This design was run with a modified .lib file in place of the original IHP SG13G2 PDK's. Gate delays, capacitances and power were changed (see the excerpt below), so these are not the results of the original IHP SG13G2. The PDK's .lef, .gds and wire RC files are unchanged.

--- config.mk ---
export PLATFORM = ihp-sg13g2
export DESIGN_NAME = load_unit
export DESIGN_NICKNAME = d
export VERILOG_FILES = /design/src/rtl/load_unit.sv
export SDC_FILE = /design/constraint.sdc
export NUM_CORES = 1
export LEC_CHECK = 0
export BUFFER_PORTS_ARGS = -buffer_cell sg13g2_buf_2
export CAP_MARGIN = 10
export CORE_MARGIN = 20
export CORE_UTILIZATION = 45
export DETAILED_ROUTE_END_ITERATION = 10
export LIB_FILES = /design/modified/sg13g2_stdcell_typ_1p20V_25C.lib
export PLACE_DENSITY = 0.7
export SYNTH_ARGS = -nofsm -noshare
export SYNTH_HDL_FRONTEND = slang
export SYNTH_SLANG_ARGS = --single-unit
--- constraint.sdc ---
create_clock -name clk -period 3.2 [get_ports clk]
set_input_delay 0.64 -clock clk [delete_from_list [all_inputs] [get_ports clk]]
set_output_delay 0.64 -clock clk [all_outputs]
set_load 0.01 [all_outputs]
--- src/rtl/load_unit.sv ---
// rtl/load_unit.sv - aligned word load with byte/half lane select, sign/zero extension and bus timeout
module load_unit #(
    parameter int TIMEOUT = 256
) (
    input  logic        clk,
    input  logic        rst,
    input  logic        start,
    input  logic [31:0] address,
    input  logic [2:0]  op,
    output logic        busy,
    output logic        done,
    output logic [31:0] result,
    output logic        misaligned,
    output logic        fault,
    output logic        mem_valid,
    output logic [31:0] mem_addr,
    input  logic        mem_ready,
    input  logic [31:0] mem_rdata
);

    localparam int CW    = (TIMEOUT > 0) ? $clog2(TIMEOUT + 1) : 1;
    localparam int LIM_I = (TIMEOUT > 0) ? TIMEOUT - 1 : 0;
    localparam logic [CW-1:0] LIMIT = CW'(LIM_I);

    typedef enum logic [1:0] {IDLE, REQ, RESP, DONE} state_t;

    state_t        state, state_nxt;
    logic [2:0]    op_q;
    logic [1:0]    off_q;
    logic [31:0]   rdata_q;
    logic [CW-1:0] cnt;
    logic          is_half, is_word, mis_in, timeout_hit;
    logic [7:0]    byte_v;
    logic [15:0]   half_v;
    logic [31:0]   ext_v;

    // op[1:0]: 00 byte, 01 half, 1x word (covers the reserved encodings)
    assign is_half     = (op[1:0] == 2'b01);
    assign is_word     = op[1];
    assign mis_in      = (is_half && address[0]) || (is_word && (address[1:0] != 2'b00));
    assign timeout_hit = (TIMEOUT != 0) && (cnt >= LIMIT);

    assign busy      = (state != IDLE);
    assign done      = (state == DONE);
    assign mem_valid = (state == REQ);

    always_ff @(posedge clk or posedge rst) begin
        if (rst) state <= IDLE;
        else     state <= state_nxt;
    end

    always_comb begin
        state_nxt = state;
        case (state)
            IDLE: if (start) state_nxt = mis_in ? DONE : REQ;
            REQ: begin
                // a completion on the timeout cycle still counts as normal
                if (mem_ready)        state_nxt = RESP;
                else if (timeout_hit) state_nxt = DONE;
            end
            RESP:    state_nxt = DONE;
            DONE:    state_nxt = IDLE;
            default: state_nxt = IDLE;
        endcase
    end

    always_comb begin
        byte_v = rdata_q[{off_q, 3'b000} +: 8];
        half_v = rdata_q[{off_q[1], 4'b0000} +: 16];
        case (op_q)
            3'b000:  ext_v = {{24{byte_v[7]}}, byte_v};
            3'b100:  ext_v = {24'h0, byte_v};
            3'b001:  ext_v = {{16{half_v[15]}}, half_v};
            3'b101:  ext_v = {16'h0, half_v};
            default: ext_v = rdata_q;
        endcase
    end

    always_ff @(posedge clk or posedge rst) begin
        if (rst) begin
            op_q       <= 3'b000;
            off_q      <= 2'b00;
            rdata_q    <= 32'h0;
            cnt        <= '0;
            result     <= 32'h0;
            misaligned <= 1'b0;
            fault      <= 1'b0;
            mem_addr   <= 32'h0;
        end else begin
            case (state)
                IDLE: if (start) begin
                    op_q       <= op;
                    off_q      <= address[1:0];
                    mem_addr   <= {address[31:2], 2'b00};
                    cnt        <= '0;
                    misaligned <= mis_in;
                    fault      <= 1'b0;
                    if (mis_in) result <= 32'h0;
                end
                REQ: begin
                    if (mem_ready) begin
                        rdata_q <= mem_rdata;
                    end else begin
                        if (timeout_hit) begin
                            fault  <= 1'b1;
                            result <= 32'h0;
                        end
                        if (cnt != {CW{1'b1}}) cnt <= cnt + 1'b1;
                    end
                end
                RESP:    result <= ext_v;
                default: ;
            endcase
        end
    end

endmodule
--- ihp-sg13g2_excerpts/config.mk ---
# From ihp-sg13g2/config.mk (excerpt)
# A value set with ?= is a default, which the design's own settings replace.
export DONT_USE_CELLS += \
sg13g2_lgcp_1 \
sg13g2_sighold \
sg13g2_slgcp_1 \
sg13g2_dfrbp_2
export IO_PLACER_V ?= Metal2
export IO_PLACER_H ?= Metal3
export CORE_MARGIN ?= 17.5
export PLACE_DENSITY ?= 0.65
export MIN_ROUTING_LAYER    ?= Metal2
export MAX_ROUTING_LAYER    ?= Metal5
--- ihp-sg13g2_excerpts/tech.lef ---
# From ihp-sg13g2/lef/sg13g2_tech.lef (excerpt)
LAYER Metal2
  TYPE ROUTING ;
  DIRECTION VERTICAL ;
  PITCH 0.48 ;
  WIDTH 0.20 ;
END Metal2
LAYER Metal3
  TYPE ROUTING ;
  DIRECTION HORIZONTAL ;
  PITCH 0.42 ;
  WIDTH 0.20 ;
END Metal3
LAYER Metal4
  TYPE ROUTING ;
  DIRECTION VERTICAL ;
  PITCH 0.48 ;
  WIDTH 0.20 ;
END Metal4
LAYER Metal5
  TYPE ROUTING ;
  DIRECTION HORIZONTAL ;
  PITCH 0.42 ;
  WIDTH 0.20 ;
END Metal5
# From ihp-sg13g2/lef/sg13g2_stdcell.lef (excerpt)
SITE CoreSite
  CLASS CORE ;
  SIZE 0.48 BY 3.78 ;
END CoreSite
--- ihp-sg13g2_excerpts/setRC.tcl ---
# From ihp-sg13g2/setRC.tcl (excerpt)
# kohm/um and pF/um, for estimates until the routed wires are extracted.
set_layer_rc -layer Metal2 -resistance 2.53519E-03 -capacitance 1.69121E-04
set_layer_rc -layer Metal3 -resistance 1.54329E-03 -capacitance 1.82832E-04
set_layer_rc -layer Metal4 -resistance 6.31424E-04 -capacitance 1.66454E-04
set_layer_rc -layer Metal5 -resistance 6.84051E-04 -capacitance 8.57431E-05
set_wire_rc -signal -resistance 2.07259E-03 -capacitance 1.73072E-04
set_wire_rc -clock -resistance 2.48603E-03 -capacitance 1.44812E-04
--- ihp-sg13g2_excerpts/modified/cells.lib ---
/* modified .lib: these are not the original PDK's values */
/* Excerpt of the modified library that the flow read. Cells: for some kinds of gate, the type with
   the most instances after synthesis of run 1. It also covers part of the worst setup path after
   synthesis of run 1. Some of that path's arcs have their delay table, with only the index points
   near the path's slews and loads. Of an arc's conditions, only those that set its delay on the
   path are kept. The other tables are samples, cut to their first index points. Everything else is
   left out. */
/* /design/modified/sg13g2_stdcell_typ_1p20V_25C.lib (modified) */
library (sg13g2_stdcell_typ_1p20V_25C) {
  delay_model : table_lookup;
  capacitive_load_unit (1,pf);
  leakage_power_unit : "1pW";
  time_unit : "1ns";
  voltage_unit : "1V";
  nom_voltage : 1.2;
  power_lut_template (POWER_7x7ds1) {
    variable_1 : input_transition_time;
    variable_2 : total_output_net_capacitance;
  }
  lu_table_template (TIMING_DELAY_7x7ds1) {
    variable_1 : input_net_transition;
    variable_2 : total_output_net_capacitance;
  }
  power_lut_template (passive_POWER_7x1ds1) {
    variable_1 : input_transition_time;
  }
  cell (sg13g2_a21oi_1) {
    area : 9.072;
    cell_leakage_power : 225.52;
    pin (Y) {
      direction : "output";
      function : "!((A1*A2)+B1)";
    }
    pin (A1) {
      direction : "input";
      capacitance : 0.00213988;
    }
    pin (A2) {
      direction : "input";
      capacitance : 0.00216514;
    }
    pin (B1) {
      direction : "input";
      capacitance : 0.00204359;
    }
  }
  cell (sg13g2_a221oi_1) {
    area : 14.5152;
    pin (Y) {
      direction : "output";
      function : "!((A1*A2)+(B1*B2)+C1)";
      timing () {
        related_pin : "B1";
        timing_sense : negative_unate;
        timing_type : combinational;
        when : "(A1 * !A2 * B2 * !C1)";
        cell_rise (TIMING_DELAY_7x7ds1) {
          index_1 ("0.0186, 0.0966");
          index_2 ("0.001, 0.0234, 0.039");
          values ( \
            "0.141245, 0.438423, 0.642005", \
            "0.180715, 0.482406, 0.686871" \
          );
        }
      }
    }
    pin (A1) {
      direction : "input";
      capacitance : 0.00210625;
    }
    pin (A2) {
      direction : "input";
      capacitance : 0.00213175;
    }
    pin (B1) {
      direction : "input";
      capacitance : 0.00207642;
    }
    pin (B2) {
      direction : "input";
      capacitance : 0.00214462;
    }
    pin (C1) {
      direction : "input";
      capacitance : 0.00202769;
    }
  }
  cell (sg13g2_and2_1) {
    area : 9.072;
    cell_leakage_power : 152.747;
    pin (X) {
      direction : "output";
      function : "(A*B)";
      timing () {
        related_pin : "A";
        timing_sense : positive_unate;
        timing_type : combinational;
        cell_fall (TIMING_DELAY_7x7ds1) {
          index_1 ("0.0186, 0.0966");
          index_2 ("0.001, 0.0234, 0.039");
          values ( \
            "0.0541253, 0.107806, 0.141333", \
            "0.08634, 0.141359, 0.175021" \
          );
        }
      }
    }
    pin (A) {
      direction : "input";
      capacitance : 0.00188149;
    }
    pin (B) {
      direction : "input";
      capacitance : 0.00187673;
    }
  }
  cell (sg13g2_buf_1) {
    area : 7.2576;
    cell_leakage_power : 142.309;
    pin (X) {
      direction : "output";
      function : "A";
    }
    pin (A) {
      direction : "input";
      capacitance : 0.00201442;
    }
  }
  cell (sg13g2_buf_16) {
    area : 45.36;
    pin (X) {
      direction : "output";
      function : "A";
      timing () {
        related_pin : "A";
        timing_sense : positive_unate;
        timing_type : combinational;
        cell_rise (TIMING_DELAY_7x7ds1) {
          index_1 ("0.0186, 0.0966");
          index_2 ("0.001, 0.3744");
          values ( \
            "0.0660441, 0.153332", \
            "0.11046, 0.199156" \
          );
        }
      }
    }
    pin (A) {
      direction : "input";
      capacitance : 0.0151744;
    }
  }
  cell (sg13g2_buf_8) {
    area : 23.5872;
    pin (X) {
      direction : "output";
      function : "A";
      timing () {
        related_pin : "A";
        timing_sense : positive_unate;
        timing_type : combinational;
        cell_rise (TIMING_DELAY_7x7ds1) {
          index_1 ("0.174, 0.3294");
          index_2 ("0.001, 0.1872, 0.312");
          values ( \
            "0.139566, 0.229222, 0.280698", \
            "0.181536, 0.276459, 0.327518" \
          );
        }
      }
    }
    pin (A) {
      direction : "input";
      capacitance : 0.00762354;
    }
  }
  cell (sg13g2_dfrbpq_1) {
    area : 48.9888;
    cell_leakage_power : 898.508;
    pin (Q) {
      direction : "output";
      function : "IQ";
      timing () {
        related_pin : "CLK";
        timing_sense : non_unate;
        timing_type : rising_edge;
        cell_rise (TIMING_DELAY_7x7ds1) {
          index_1 ("0.0186, 0.0966");
          index_2 ("0.001, 0.0234, 0.039");
          values ( \
            "0.154749, 0.21934, 0.262223", \
            "0.191944, 0.257105, 0.300103" \
          );
        }
      }
    }
    pin (CLK) {
      direction : "input";
      capacitance : 0.00249271;
      internal_power () {
        rise_power (passive_POWER_7x1ds1) {
          index_1 ("0.0186, 0.0966, 0.174");
          values ( \
            "0.0208785, 0.0201483, 0.0201982" \
          );
        }
      }
    }
    pin (D) {
      direction : "input";
      capacitance : 0.00127766;
    }
    pin (RESET_B) {
      direction : "input";
      capacitance : 0.00457799;
    }
    ff (IQ,IQN) {
      clear : "RESET_B'";
      clocked_on : "CLK";
      next_state : "D";
    }
  }
  cell (sg13g2_inv_1) {
    area : 5.4432;
    cell_leakage_power : 89.4645;
    pin (Y) {
      direction : "output";
      function : "!(A)";
      timing () {
        related_pin : "A";
        timing_sense : negative_unate;
        timing_type : combinational;
        cell_rise (TIMING_DELAY_7x7ds1) {
          index_1 ("0.0186, 0.0966, 0.174");
          index_2 ("0.001, 0.0234");
          values ( \
            "0.0203591, 0.0840479", \
            "0.0394351, 0.126105", \
            "0.0489647, 0.15942" \
          );
        }
      }
    }
    pin (A) {
      direction : "input";
      capacitance : 0.00235131;
    }
  }
  cell (sg13g2_mux2_1) {
    area : 18.144;
    cell_leakage_power : 359.655;
    pin (X) {
      direction : "output";
      function : "(!S*A0)+(S*A1)";
      timing () {
        related_pin : "A0";
        timing_sense : positive_unate;
        timing_type : combinational;
        cell_rise (TIMING_DELAY_7x7ds1) {
          index_1 ("0.0186, 0.0966, 0.174");
          index_2 ("0.001, 0.0234, 0.039");
          values ( \
            "0.0832059, 0.157582, 0.204333", \
            "0.120608, 0.195335, 0.242187", \
            "0.14606, 0.221728, 0.26873" \
          );
        }
      }
      internal_power () {
        related_pin : "S";
        rise_power (POWER_7x7ds1) {
          index_1 ("0.0186, 0.0966");
          index_2 ("0.001, 0.0234");
          values ( \
            "0.0168828, 0.0175907", \
            "0.0167129, 0.0173849" \
          );
        }
      }
    }
    pin (A0) {
      direction : "input";
      capacitance : 0.00222444;
    }
    pin (A1) {
      direction : "input";
      capacitance : 0.00230769;
    }
    pin (S) {
      direction : "input";
      capacitance : 0.00404025;
    }
  }
  cell (sg13g2_nand2_1) {
    area : 7.2576;
    pin (Y) {
      direction : "output";
      function : "!(A*B)";
      timing () {
        related_pin : "B";
        timing_sense : negative_unate;
        timing_type : combinational;
        cell_fall (TIMING_DELAY_7x7ds1) {
          index_1 ("0.0186, 0.0966");
          index_2 ("0.001, 0.0234, 0.039");
          values ( \
            "0.0560974, 0.20508, 0.306974", \
            "0.095511, 0.264096, 0.367245" \
          );
        }
      }
    }
    pin (A) {
      direction : "input";
      capacitance : 0.00245304;
    }
    pin (B) {
      direction : "input";
      capacitance : 0.0025314;
    }
  }
  cell (sg13g2_nand2b_1) {
    area : 9.072;
    cell_leakage_power : 272.67;
    pin (Y) {
      direction : "output";
      function : "!(!A_N*B)";
    }
    pin (A_N) {
      direction : "input";
      capacitance : 0.00190585;
    }
    pin (B) {
      direction : "input";
      capacitance : 0.00257156;
    }
  }
  cell (sg13g2_nor2b_1) {
    area : 9.072;
    cell_leakage_power : 229.254;
    pin (Y) {
      direction : "output";
      function : "!(A+!B_N)";
    }
    pin (A) {
      direction : "input";
      capacitance : 0.00301118;
    }
    pin (B_N) {
      direction : "input";
      capacitance : 0.00233391;
    }
  }
  cell (sg13g2_nor2b_2) {
    area : 12.7008;
    pin (Y) {
      direction : "output";
      function : "!(A+!B_N)";
      timing () {
        related_pin : "A";
        timing_sense : negative_unate;
        timing_type : combinational;
        cell_fall (TIMING_DELAY_7x7ds1) {
          index_1 ("0.0186, 0.0966");
          index_2 ("0.001, 0.0468, 0.078");
          values ( \
            "0.0224585, 0.0853573, 0.125766", \
            "0.044011, 0.137101, 0.180797" \
          );
        }
      }
    }
    pin (A) {
      direction : "input";
      capacitance : 0.0058418;
    }
    pin (B_N) {
      direction : "input";
      capacitance : 0.00276088;
    }
  }
  cell (sg13g2_o21ai_1) {
    area : 9.072;
    cell_leakage_power : 163.366;
    pin (Y) {
      direction : "output";
      function : "!((A1+A2)*B1)";
      timing () {
        related_pin : "A1";
        timing_sense : negative_unate;
        timing_type : combinational;
        cell_rise (TIMING_DELAY_7x7ds1) {
          index_1 ("0.0186, 0.0966");
          index_2 ("0.001, 0.0234, 0.039");
          values ( \
            "0.0775361, 0.259407, 0.383941", \
            "0.110604, 0.296997, 0.42186" \
          );
        }
      }
      internal_power () {
        related_pin : "B1";
        rise_power (POWER_7x7ds1) {
          index_1 ("0.0186, 0.0966, 0.174");
          index_2 ("0.001, 0.0234");
          values ( \
            "0.00267552, 0.00348686", \
            "0.00243322, 0.00311398", \
            "0.00266747, 0.00288545" \
          );
        }
      }
    }
    pin (A1) {
      direction : "input";
      capacitance : 0.00256238;
    }
    pin (A2) {
      direction : "input";
      capacitance : 0.00253886;
    }
    pin (B1) {
      direction : "input";
      capacitance : 0.00243932;
    }
  }
  cell (sg13g2_or2_1) {
    area : 9.072;
    cell_leakage_power : 267.705;
    pin (X) {
      direction : "output";
      function : "(A+B)";
    }
    pin (A) {
      direction : "input";
      capacitance : 0.00175281;
    }
    pin (B) {
      direction : "input";
      capacitance : 0.00163096;
    }
  }
  cell (sg13g2_or3_1) {
    area : 12.7008;
    pin (X) {
      direction : "output";
      function : "(A+B+C)";
      timing () {
        related_pin : "A";
        timing_sense : positive_unate;
        timing_type : combinational;
        cell_fall (TIMING_DELAY_7x7ds1) {
          index_1 ("0.0186, 0.0966");
          index_2 ("0.001, 0.0234, 0.039");
          values ( \
            "0.135624, 0.212067, 0.250698", \
            "0.163172, 0.239773, 0.278768" \
          );
        }
      }
    }
    pin (A) {
      direction : "input";
      capacitance : 0.0018419;
    }
    pin (B) {
      direction : "input";
      capacitance : 0.00179462;
    }
    pin (C) {
      direction : "input";
      capacitance : 0.00170619;
    }
  }
  cell (sg13g2_tielo) {
    area : 7.2576;
    cell_leakage_power : 63.6328;
    pin (L_LO) {
      direction : "output";
      function : "0";
    }
  }
}
The following results are with the modified .lib, not the original.
Word-level counts from Yosys, hierarchy flattened
Cells that the tools add are included.
{"block": "classes", "addsub": 1, "magnitude_cmp": 1, "n_eq_ne": 14, "n_shift": 2, "mux": 19, "reduce_logical": 15}
{"operator": "two-way mux 32 bit", "n": 4}
{"operator": "one-hot mux 32 bit (4 select lines)", "n": 1}
{"operator": "one-hot mux 32 bit (3 select lines)", "n": 1}
{"operator": "indexed part select 32 x 6 -> 16 bit", "n": 1}
{"operator": "indexed part select 32 x 6 -> 8 bit", "n": 1}
{"operator": "two-way mux 9 bit", "n": 3}
{"operator": "one-hot mux 9 bit (2 select lines)", "n": 1}
{"operator": "adder 9 x 1 -> 9 bit, second input constant", "n": 1}
{"operator": ">= comparator 9 x 8 -> 1 bit, second input constant", "n": 1}
{"operator": "!= test 9 bit, second input constant", "n": 1}
{"operator": "two-way mux 2 bit", "n": 4}
{"operator": "one-hot mux 2 bit (4 select lines)", "n": 1}
{"operator": "AND reduction 4 bit", "n": 2}
{"operator": "equality test 3 bit, second input constant", "n": 2}
{"operator": "!= test 2 bit, second input constant", "n": 3}
{"operator": "AND reduction 2 bit", "n": 3}
{"operator": "nonzero test 2 bit", "n": 3}
{"operator": "AND reduction 5 bit", "n": 1}
{"operator": "equality test 2 x 1 -> 1 bit, second input constant", "n": 2}
{"operator": "equality test 2 bit, second input constant", "n": 2}
{"operator": "!= test 2 x 1 -> 1 bit, second input constant", "n": 2}
{"operator": "equality test 3 x 1 -> 1 bit, second input constant", "n": 1}
{"operator": "zero test 3 bit", "n": 1}
{"operator": "two-way mux 1 bit", "n": 3}
{"operator": "other kinds (6)", "n": 7}
{"block": "word_totals", "register_bits": 112, "inputBits": 71, "output_inout_bits": 69, "word_cells": 61}

Longest topological paths before layout
Gate-level depths: netlist of run 1.
{"block": "depth", "depth_word": 6, "mapped_depth": 10, "ltp_nobuf": 6}

Least setup slack after synthesis of run 1
Ideal clock, no wire load.
{"block": "synth_timing", "path_type": "input port to flip-flop", "from": "input address[1]", "to": "register result[8]", "setup_time_ns": 0.120, "arrival_ns": 1.452, "required_time_ns": 3.080, "setup_slack_ns": 1.627, "cell_stages": 7, "path_buffers": 2, "path_cell_list": "nand2_1 and2_1 a221oi_1 buf_8 buf_16 nor2b_2 or3_1"}
{"block": "synth_between", "elab_chain_cells": 5}
{"element": "start: declaration", "line_no": "8", "rtl": "input logic [31:0] address,"}
{"element": "nonzero test 2 bit", "line_no": "40", "rtl": "assign mis_in = (is_half && address[0]) || (is_word && (address[1:0] != 2'b00));"}
{"element": "logical AND 1 bit", "line_no": "40"}
{"element": "logical OR 1 bit", "line_no": "40"}
{"element": "!= test 2 bit (no source line)"}
{"element": "AND reduction 5 bit (no source line)"}
{"element": "end signal: assignment", "line_no": "111", "rtl": "RESP: result <= ext_v;"}
{"element": "end: declaration", "line_no": "12", "rtl": "output logic [31:0] result,"}
No other way between the ends.
A chain may end at the register's enable or synchronous reset.

Final worst setup path of run 1
{"block": "layout_timing", "from": "register state[0]", "to": "register result[20]"}
{"block": "layout_between", "elab_chain_cells": 3, "word_cells_on_any_way": 10, "classes_between": "eq/ne (6); mux (1); reduce/logical (3)"}
{"element": "start: declaration", "line_no": "27", "rtl": "state_t state, state_nxt;"}
{"element": "start signal: assignment", "line_no": "49", "rtl": "else state <= state_nxt;"}
{"element": "equality test 2 x 1 -> 1 bit, or another cell as far along", "line_no": "90", "rtl": "case (state)"}
{"element": "!= test 2 x 1 -> 1 bit (no source line), or another cell as far along"}
{"element": "AND reduction 5 bit (no source line)"}
Several ways; a longest one is shown, not always the timed one.

The excerpt's cells in the synthesized netlist of run 1
{"cell": "dfrbpq_1", "n": 112, "area_um2": 5486.7}
{"cell": "o21ai_1", "n": 72, "area_um2": 653.2}
{"cell": "mux2_1", "n": 69, "area_um2": 1251.9}
{"cell": "nand2b_1", "n": 40, "area_um2": 362.9}
{"cell": "a21oi_1", "n": 31, "area_um2": 281.2}
{"cell": "nand2_1", "n": 21, "area_um2": 152.4}
{"cell": "inv_1", "n": 19, "area_um2": 103.4}
{"cell": "buf_1", "n": 16, "area_um2": 116.1}
{"cell": "nor2b_1", "n": 12, "area_um2": 108.9}
{"cell": "buf_8", "n": 6, "area_um2": 141.5}
{"cell": "and2_1", "n": 6, "area_um2": 54.4}
{"cell": "buf_16", "n": 3, "area_um2": 136.1}
{"cell": "or2_1", "n": 3, "area_um2": 27.2}
{"cell": "a221oi_1", "n": 2, "area_um2": 29.0}
{"cell": "nor2b_2", "n": 1, "area_um2": 12.7}
{"cell": "or3_1", "n": 1, "area_um2": 12.7}
{"cell": "tielo", "n": 1, "area_um2": 7.3}
{"cell": "other types (14)", "n": 49, "area_um2": 506.1}
{"cell": "total", "n": 464, "area_um2": 9443.9}

Slew, load and delay along the worst setup path after synthesis of run 1
Ideal clock, no wire load.
{"block": "synth_launch", "path_type": "input port to flip-flop", "input_arrival_ns": 0.6400}
{"cell": "nand2_1", "arc": "B -> Y", "edge_in_out": "rise -> fall", "input_slew_ns": 0.0000, "output_load_pF": 0.0043, "arc_delay_ns": 0.0679}
{"cell": "and2_1", "arc": "A -> X", "edge_in_out": "fall -> fall", "input_slew_ns": 0.0546, "output_load_pF": 0.0021, "arc_delay_ns": 0.0716}
{"cell": "a221oi_1", "arc": "B1 -> Y", "edge_in_out": "fall -> rise", "input_slew_ns": 0.0186, "output_load_pF": 0.0078, "arc_delay_ns": 0.2308}
{"cell": "buf_8", "arc": "A -> X", "edge_in_out": "rise -> rise", "input_slew_ns": 0.2460, "output_load_pF": 0.0502, "arc_delay_ns": 0.1833}
{"cell": "buf_16", "arc": "A -> X", "edge_in_out": "rise -> rise", "input_slew_ns": 0.0560, "output_load_pF": 0.0286, "arc_delay_ns": 0.0938}
{"cell": "nor2b_2", "arc": "A -> Y", "edge_in_out": "rise -> fall", "input_slew_ns": 0.0270, "output_load_pF": 0.0018, "arc_delay_ns": 0.0260}
{"cell": "or3_1", "arc": "A -> X", "edge_in_out": "fall -> fall", "input_slew_ns": 0.0243, "output_load_pF": 0.0013, "arc_delay_ns": 0.1386}
{"block": "synth_capture", "arrival_ns": 1.4521, "required_time_ns": 3.0795, "setup_slack_ns": 1.6274}

The following results are with the modified .lib, not the original.
==> metrics.yaml, run 1 <==
floorplanning:
  die_height_um: 185
  coreArea_um2: 20200
  fp.dieW_um: 185
  pin_count: 140
  tap-cell-count: 0
  rows: 37
  start_util_pct: 46.7
  fp.dieArea_um2: 34200
placed_design:
  dp_slack_ps: 1100
  dp_hpwl_um: 15100
  io_buffer_count: 137
  gp_congestion: 0.559
sta:
  grt_setup_unrepaired: "false"
  fmax_mhz: 484
  drv_fanout: 1
  finalMaxSlewViolations: 0
  final.period_utilization_pct: 64.6
  worst_slack_ps: 1130
  tightest_slew_ps: 506
  period_minus_slack_ps: 2070
  fin_skew_ps: 6.39
  whs_ps: 305
  finalHoldViolCount: 0
  finalSetupViolations: 0
  setup_tns_ps: 0
  relSlewSlack_pct: 79.8
routing:
  first_pass_iters: 4
  drcViolationCount: 0
  viasPerCell: 6.19
  vias: 3926
  drt-total-wl_um: 19000
  drt_iter0_drc: 181
  ant_nets: 0
  wl_per_cell_um: 30.0
clock_network:
  post-cts-setup-buffers: 0
  clk_pin_slew_ps: 40
  cts.htree.levels: 4
  cts.repair.resized: 0
  numCtsBuffers: 17
  cts.sinks: 112
  clockRootBuffer: "buf_8"
  cts_tree: "done"
  clk_latency_ps: 340
  hold_buffers: 0
  clockBufferDepth: 2
run_status:
  status: "finished, violations left"
  violations: "fanout limit"
pwr:
  ir_worst_vdd_uv: 9340
  power_uw: 9180
  power_frac_clock_pct: 16.9
  p_int_uw: 7830
  seqPwrFrac_pct: 59.7
  p_comb_share_pct: 23.3
  p_leak_uw: 0.784
  p_per_area_nw_per_um2: 812
  p_sw_uw: 1350
  netSwitchingFraction_pct: 14.7
cells_and_area:
  fin_util_pct: 56.0
  nets: 707
  areaGrowthSynthToFinish_pct: 19.8
  diodes: 0
  drive_above_1_share_pct: 25.2
  fill_cells: 1027
worst_setup_path:
  crit_type: "reg2reg"
  r2r-end: "result[20]"
  r2r_start: "state[0]"
  required_ps: 3410
  r2r_slack_ps: 1130
  endpoint_kind: "register"
  path_max_fanout: 8
  arrival_ps: 2280
  reg2regPathDepth: 8
  startpoint_type: "register"
min_path:
  holdPathStages: 2
  min_to: "result[13]"
  min-delay-start: "result[13]"
  hold_class: "reg2reg"
global_route:
  grt_pass1_vias: 4054
  grt_max_degree: 17
  track_usage_pct: 7.56
  antenna_found_initial: 0
  grt_pass1_wl_um: 28700
  overflow: 0
yosys:
  synth_area_leader_cell: "dfrbpq_1"
  synth_cell_types: 31
  seq_area_frac_synth_pct: 58.1
  ys_ff_latch: 112
  syn_area_per_cell_um2: 20.4
  synthTopCellsByArea: "dfrbpq_1, mux2_1, o21ai_1"
  syn-instance-count: 464
  ys_warn_count: 1
  synth_top_area_share_pct: 58.1
  syn-cell-area_um2: 9440
run:
  maxCapViolCount: 0
## power groups by stage
stage / clock (uW) / sequential, uW / combinational (uW)
after floorplan: 0 / 5510 / 1680
after global placement: 0 / 5520 / 2110
after detailed placement: 0 / 5530 / 2150
after CTS: 1580 / 5500 / 2160
after global routing: 1620 / 5540 / 2310
final: 1550 / 5490 / 2140
## critical path: stages (launching register included)
cell and delay (ps):
dfrbpq_1 240, nand2b_1 420, inv_8 80, a22oi_1 150, a221oi_1 400, buf_1 240
buf_1 180, nand2b_1 170, o21ai_1 60
## sequential cells by signal, summed over array words and instances (netlist names)
register    cells
op_q            3
mem_addr       30
cnt             9
rdata_q        32
state           2
misaligned      1
fault           1
off_q           2
result         32
## kinds of logic (layout without fill, tap and decap cells)
group | Yosys count | after routing | share of synthesized area, %
and+or+nand+nor | 117 | 117 | 11.1
AOI/OAI and AO/OA | 112 | 112 | 11.1
buffers and inverters | 53 | 222 | 6.34
DFF | 112 | 112 | 58.1
muxes | 69 | 69 | 13.3
other | 1 | 2 | 0.0768
## worst max path at each step
stage | start | endpoint | slack (ps) | cells past startpoint
2_1_floorplan | rst | cnt[0] | 640 | 1
6_report | state[0] | result[20] | 1130 | 8
3_5_place_dp | address[1] | result[20] | 1100 | 8
3_3_place_gp | op[1] | result[29] | 1140 | 8
5_1_grt | state[0] | result[20] | 910 | 8
4_1_cts | state[0] | result[20] | 1150 | 8
## layout by cell type (no fill, tap or decap), types with 3 or more instances in the layout
cell type and count:
or2_1 3, nor2_1 9, buf_16 16, a21oi_1 31, a21o_1 3, nand2b_1 40, nor2b_1 12, nand3_1 10
nor3_1 4, buf_2 137, and2_1 6, dfrbpq_1 112, buf_1 48, nand2_1 21, o21ai_1 72, mux2_1 69
inv_1 19, nand3b_1 4
## cell usage after synthesis
| cell type | count |
|---|---|
| dfrbpq_1 | 112 |
| o21ai_1 | 72 |
| mux2_1 | 69 |
| nand2b_1 | 40 |
| a21oi_1 | 31 |
| nand2_1 | 21 |
| inv_1 | 19 |
| buf_1 | 16 |
| nor2b_1 | 12 |
| nand3_1 | 10 |
| nor2_1 | 9 |
| and2_1 | 6 |
| buf_2 | 6 |
| buf_8 | 6 |
| nand3b_1 | 4 |
| nor3_1 | 4 |
| a21o_1 | 3 |
| buf_16 | 3 |
| or2_1 | 3 |
| a21oi_2 | 2 |
| a221oi_1 | 2 |
| a22oi_1 | 2 |
| and4_1 | 2 |
| buf_4 | 2 |
| nand4_1 | 2 |
| inv_8 | 1 |
| nand2_2 | 1 |
| nor2_2 | 1 |
| nor2b_2 | 1 |
| or3_1 | 1 |
| tielo | 1 |
## layout make-up
| cell class | instances | area, um^2 | share of cell area (%) |
|---|---|---|---|
| timing repair buffer | 185 | 1590 | 14.1 |
| inverter | 20 | 122 | 1.07 |
| multi-input combinational | 298 | 3350 | 29.6 |
| sequential | 112 | 5490 | 48.5 |
| tie | 2 | 14.5 | 0.128 |
| clock buffer | 17 | 749 | 6.62 |
## per-layer routing
layer	wire length, um	GRT usage (%)	vias to the layer above	part of all wire (%)
Metal3	8390	11.8	104	44
Metal5	45	0	-	0.24
Metal1	-	-	2020	-
Metal4	443	0	7	2.3
Metal2	10200	19.3	1795	53
## stage by stage
step                      cells  area, um^2
after global placement      617       10600
after floorplan             465        9450
after detailed placement    617       10600
after CTS                   634       11300
final                       634       11300
after global routing        634       11300
No activity file was read; power rests on OpenSTA's default activity.
==> run 2, diff against run 1 <==
Clock period 3.2 ns to 2.1 ns, I/O delays scaled along.
The following results are with the modified .lib, not the original.
==> run 2 against run 1 <==
Compared with the run above: sequential power is 52% higher; largest cell class unchanged; combinational power is 56% higher; final area increased by 0.74%; largest power group unchanged; the flow still finishes with violations (fanout limit); sequential share of layout area down 0.36 points; die area did not move.
==> metrics.yaml, run 2 (synthesized netlist as in run 1, its figures left out) <==
cells_and_area:
  layout_commonest_cell: "buf_2"
  nets: 711
  most-common-layout-cells: "buf_2, dfrbpq_1, o21ai_1"
  reg_top3: "rdata_q (32), result (32), mem_addr (30)"
  drive_above_1_share_pct: 26.0
  areaGrowthSynthToFinish_pct: 20.7
  diodes: 0
  final_area_um2: 11400
floorplanning:
  tap-cell-count: 0
  fp.dieArea_um2: 34200
  fp.dieW_um: 185
  die_height_um: 185
  coreArea_um2: 20200
  rows: 37
  pin_count: 140
  start_util_pct: 46.7
global_route:
  overflow: 0
  grt_max_degree: 17
  grt_pass1_wl_um: 28800
  use_metal2_pct: 19.0
  track_usage_pct: 7.61
  antenna_found_initial: 0
  use_metal3_pct: 12.2
  metal4_usage_pct: 0
  grt_pass1_vias: 4098
  busiest_layer: "Metal2"
run_status:
  violations: "fanout limit"
  status: "finished, violations left"
worst_setup_path:
  startpoint_type: "register"
  r2r_slack_ps: 220
  arrival_ps: 2100
  cp_slowest_cell: "nand2b_1"
  crit_family: "buffers and inverters"
  crit_type: "reg2reg"
  r2r-end: "result[3]"
  critical_path.max_stage_delay_ps: 390
  worst-path-buf-inv: 3
  path_cells: "nand2b_1 -> inv_8 -> a22oi_1 -> a221oi_1 -> buf_1 -> buf_1 -> nand2b_1 -> o21ai_1"
  r2r_start: "state[0]"
  required_ps: 2330
  reg2regPathDepth: 8
  endpoint_kind: "register"
  path_max_fanout: 8
routing:
  vias: 3881
  viasPerCell: 6.08
  wl_per_cell_um: 30.2
  drt-total-wl_um: 19300
  first_pass_iters: 4
  ant_nets: 0
  wl_metal2_um: 10300
  wl_metal4_um: 299
  wl_metal3_um: 8700
  drt_iter0_drc: 110
  drcViolationCount: 0
pwr:
  ir_worst_vdd_uv: 18000
  p_per_area_nw_per_um2: 1230
  p_leak_uw: 0.777
clock_network:
  clockRootBuffer: "buf_8"
  cts_tree: "done"
  clk_latency_ps: 350
  cts.sinks: 112
  cts.repair.resized: 0
  clockBufferDepth: 2
  cts.htree.levels: 4
  clk_pin_slew_ps: 40
  post-cts-setup-buffers: 0
  numCtsBuffers: 17
  hold_buffers: 0
sta:
  finalHoldViolCount: 0
  drv_fanout: 1
  period_minus_slack_ps: 1880
  finalMaxSlewViolations: 0
  grt_setup_unrepaired: "false"
  relSlewSlack_pct: 77.4
  final.period_utilization_pct: 89.4
  finalSetupViolations: 0
  setup_tns_ps: 0
  fmax_mhz: 533
  fin_skew_ps: 16.1
  tightest_slew_ps: 567
placed_design:
  io_buffer_count: 137
  dp_hpwl_um: 15400
  place_area_um2: 10600
  gp_congestion: 0.560
run:
  maxCapViolCount: 0
min_path:
  min_to: "rdata_q[0]"
  holdPathStages: 2
  min-delay-start: "mem_rdata[0]"
  hold_class: "in2reg"
==> run 2: cell type report <==
cell class	count	area, um^2
Sequential cell	112	5490
Clock buffer	17	749
Fill cell	1037	8810
Inverter	20	123
Tie cell	2	14.5
Multi-Input combinational cell	298	3350
Timing Repair Buffer	189	1670
==> run 2: worst max path at each step <==
stage | startpoint | slack [ps] | cells past startpoint | endpoint
6_report | state[0] | 220 | 8 | result[3]
4_1_cts | state[0] | 230 | 8 | result[27]
5_1_grt | state[0] | 80 | 8 | result[3]
3_5_place_dp | state[0] | 250 | 8 | result[17]
2_1_floorplan | rst | 600 | 1 | cnt[0]
3_3_place_gp | state[0] | 340 | 8 | result[17]
==> run 2: power breakdown <==
part / switching [uW] / total, uW / internal (uW)
registers: 387 / 8350 / 7960
clock network: 539 / 2380 / 1840
logic: 1160 / 3340 / 2180
==> run 2: through the flow <==
step / utilization, % / setup slack [ps] / power [uW] / cells / hold WS, ps
floorplan: - / 603 / 10900 / 465 / 277
global placement: 52.7 / 341 / 11700 / 621 / 292
detailed placement: 52.7 / 250 / 11800 / 621 / 294
CTS: 56.4 / 229 / 14100 / 638 / 253
global route: 56.4 / 83.9 / 14500 / 638 / 236
finish: 56.4 / 222 / 14100 / 638 / 278
==> run 2: routing by layer <==
layer | vias up | share of wire, %
Metal2 | 1793 | 53
Metal1 | 2022 | -
Metal4 | 2 | 1.5
Metal3 | 64 | 45
Metal5 | - | 0.15
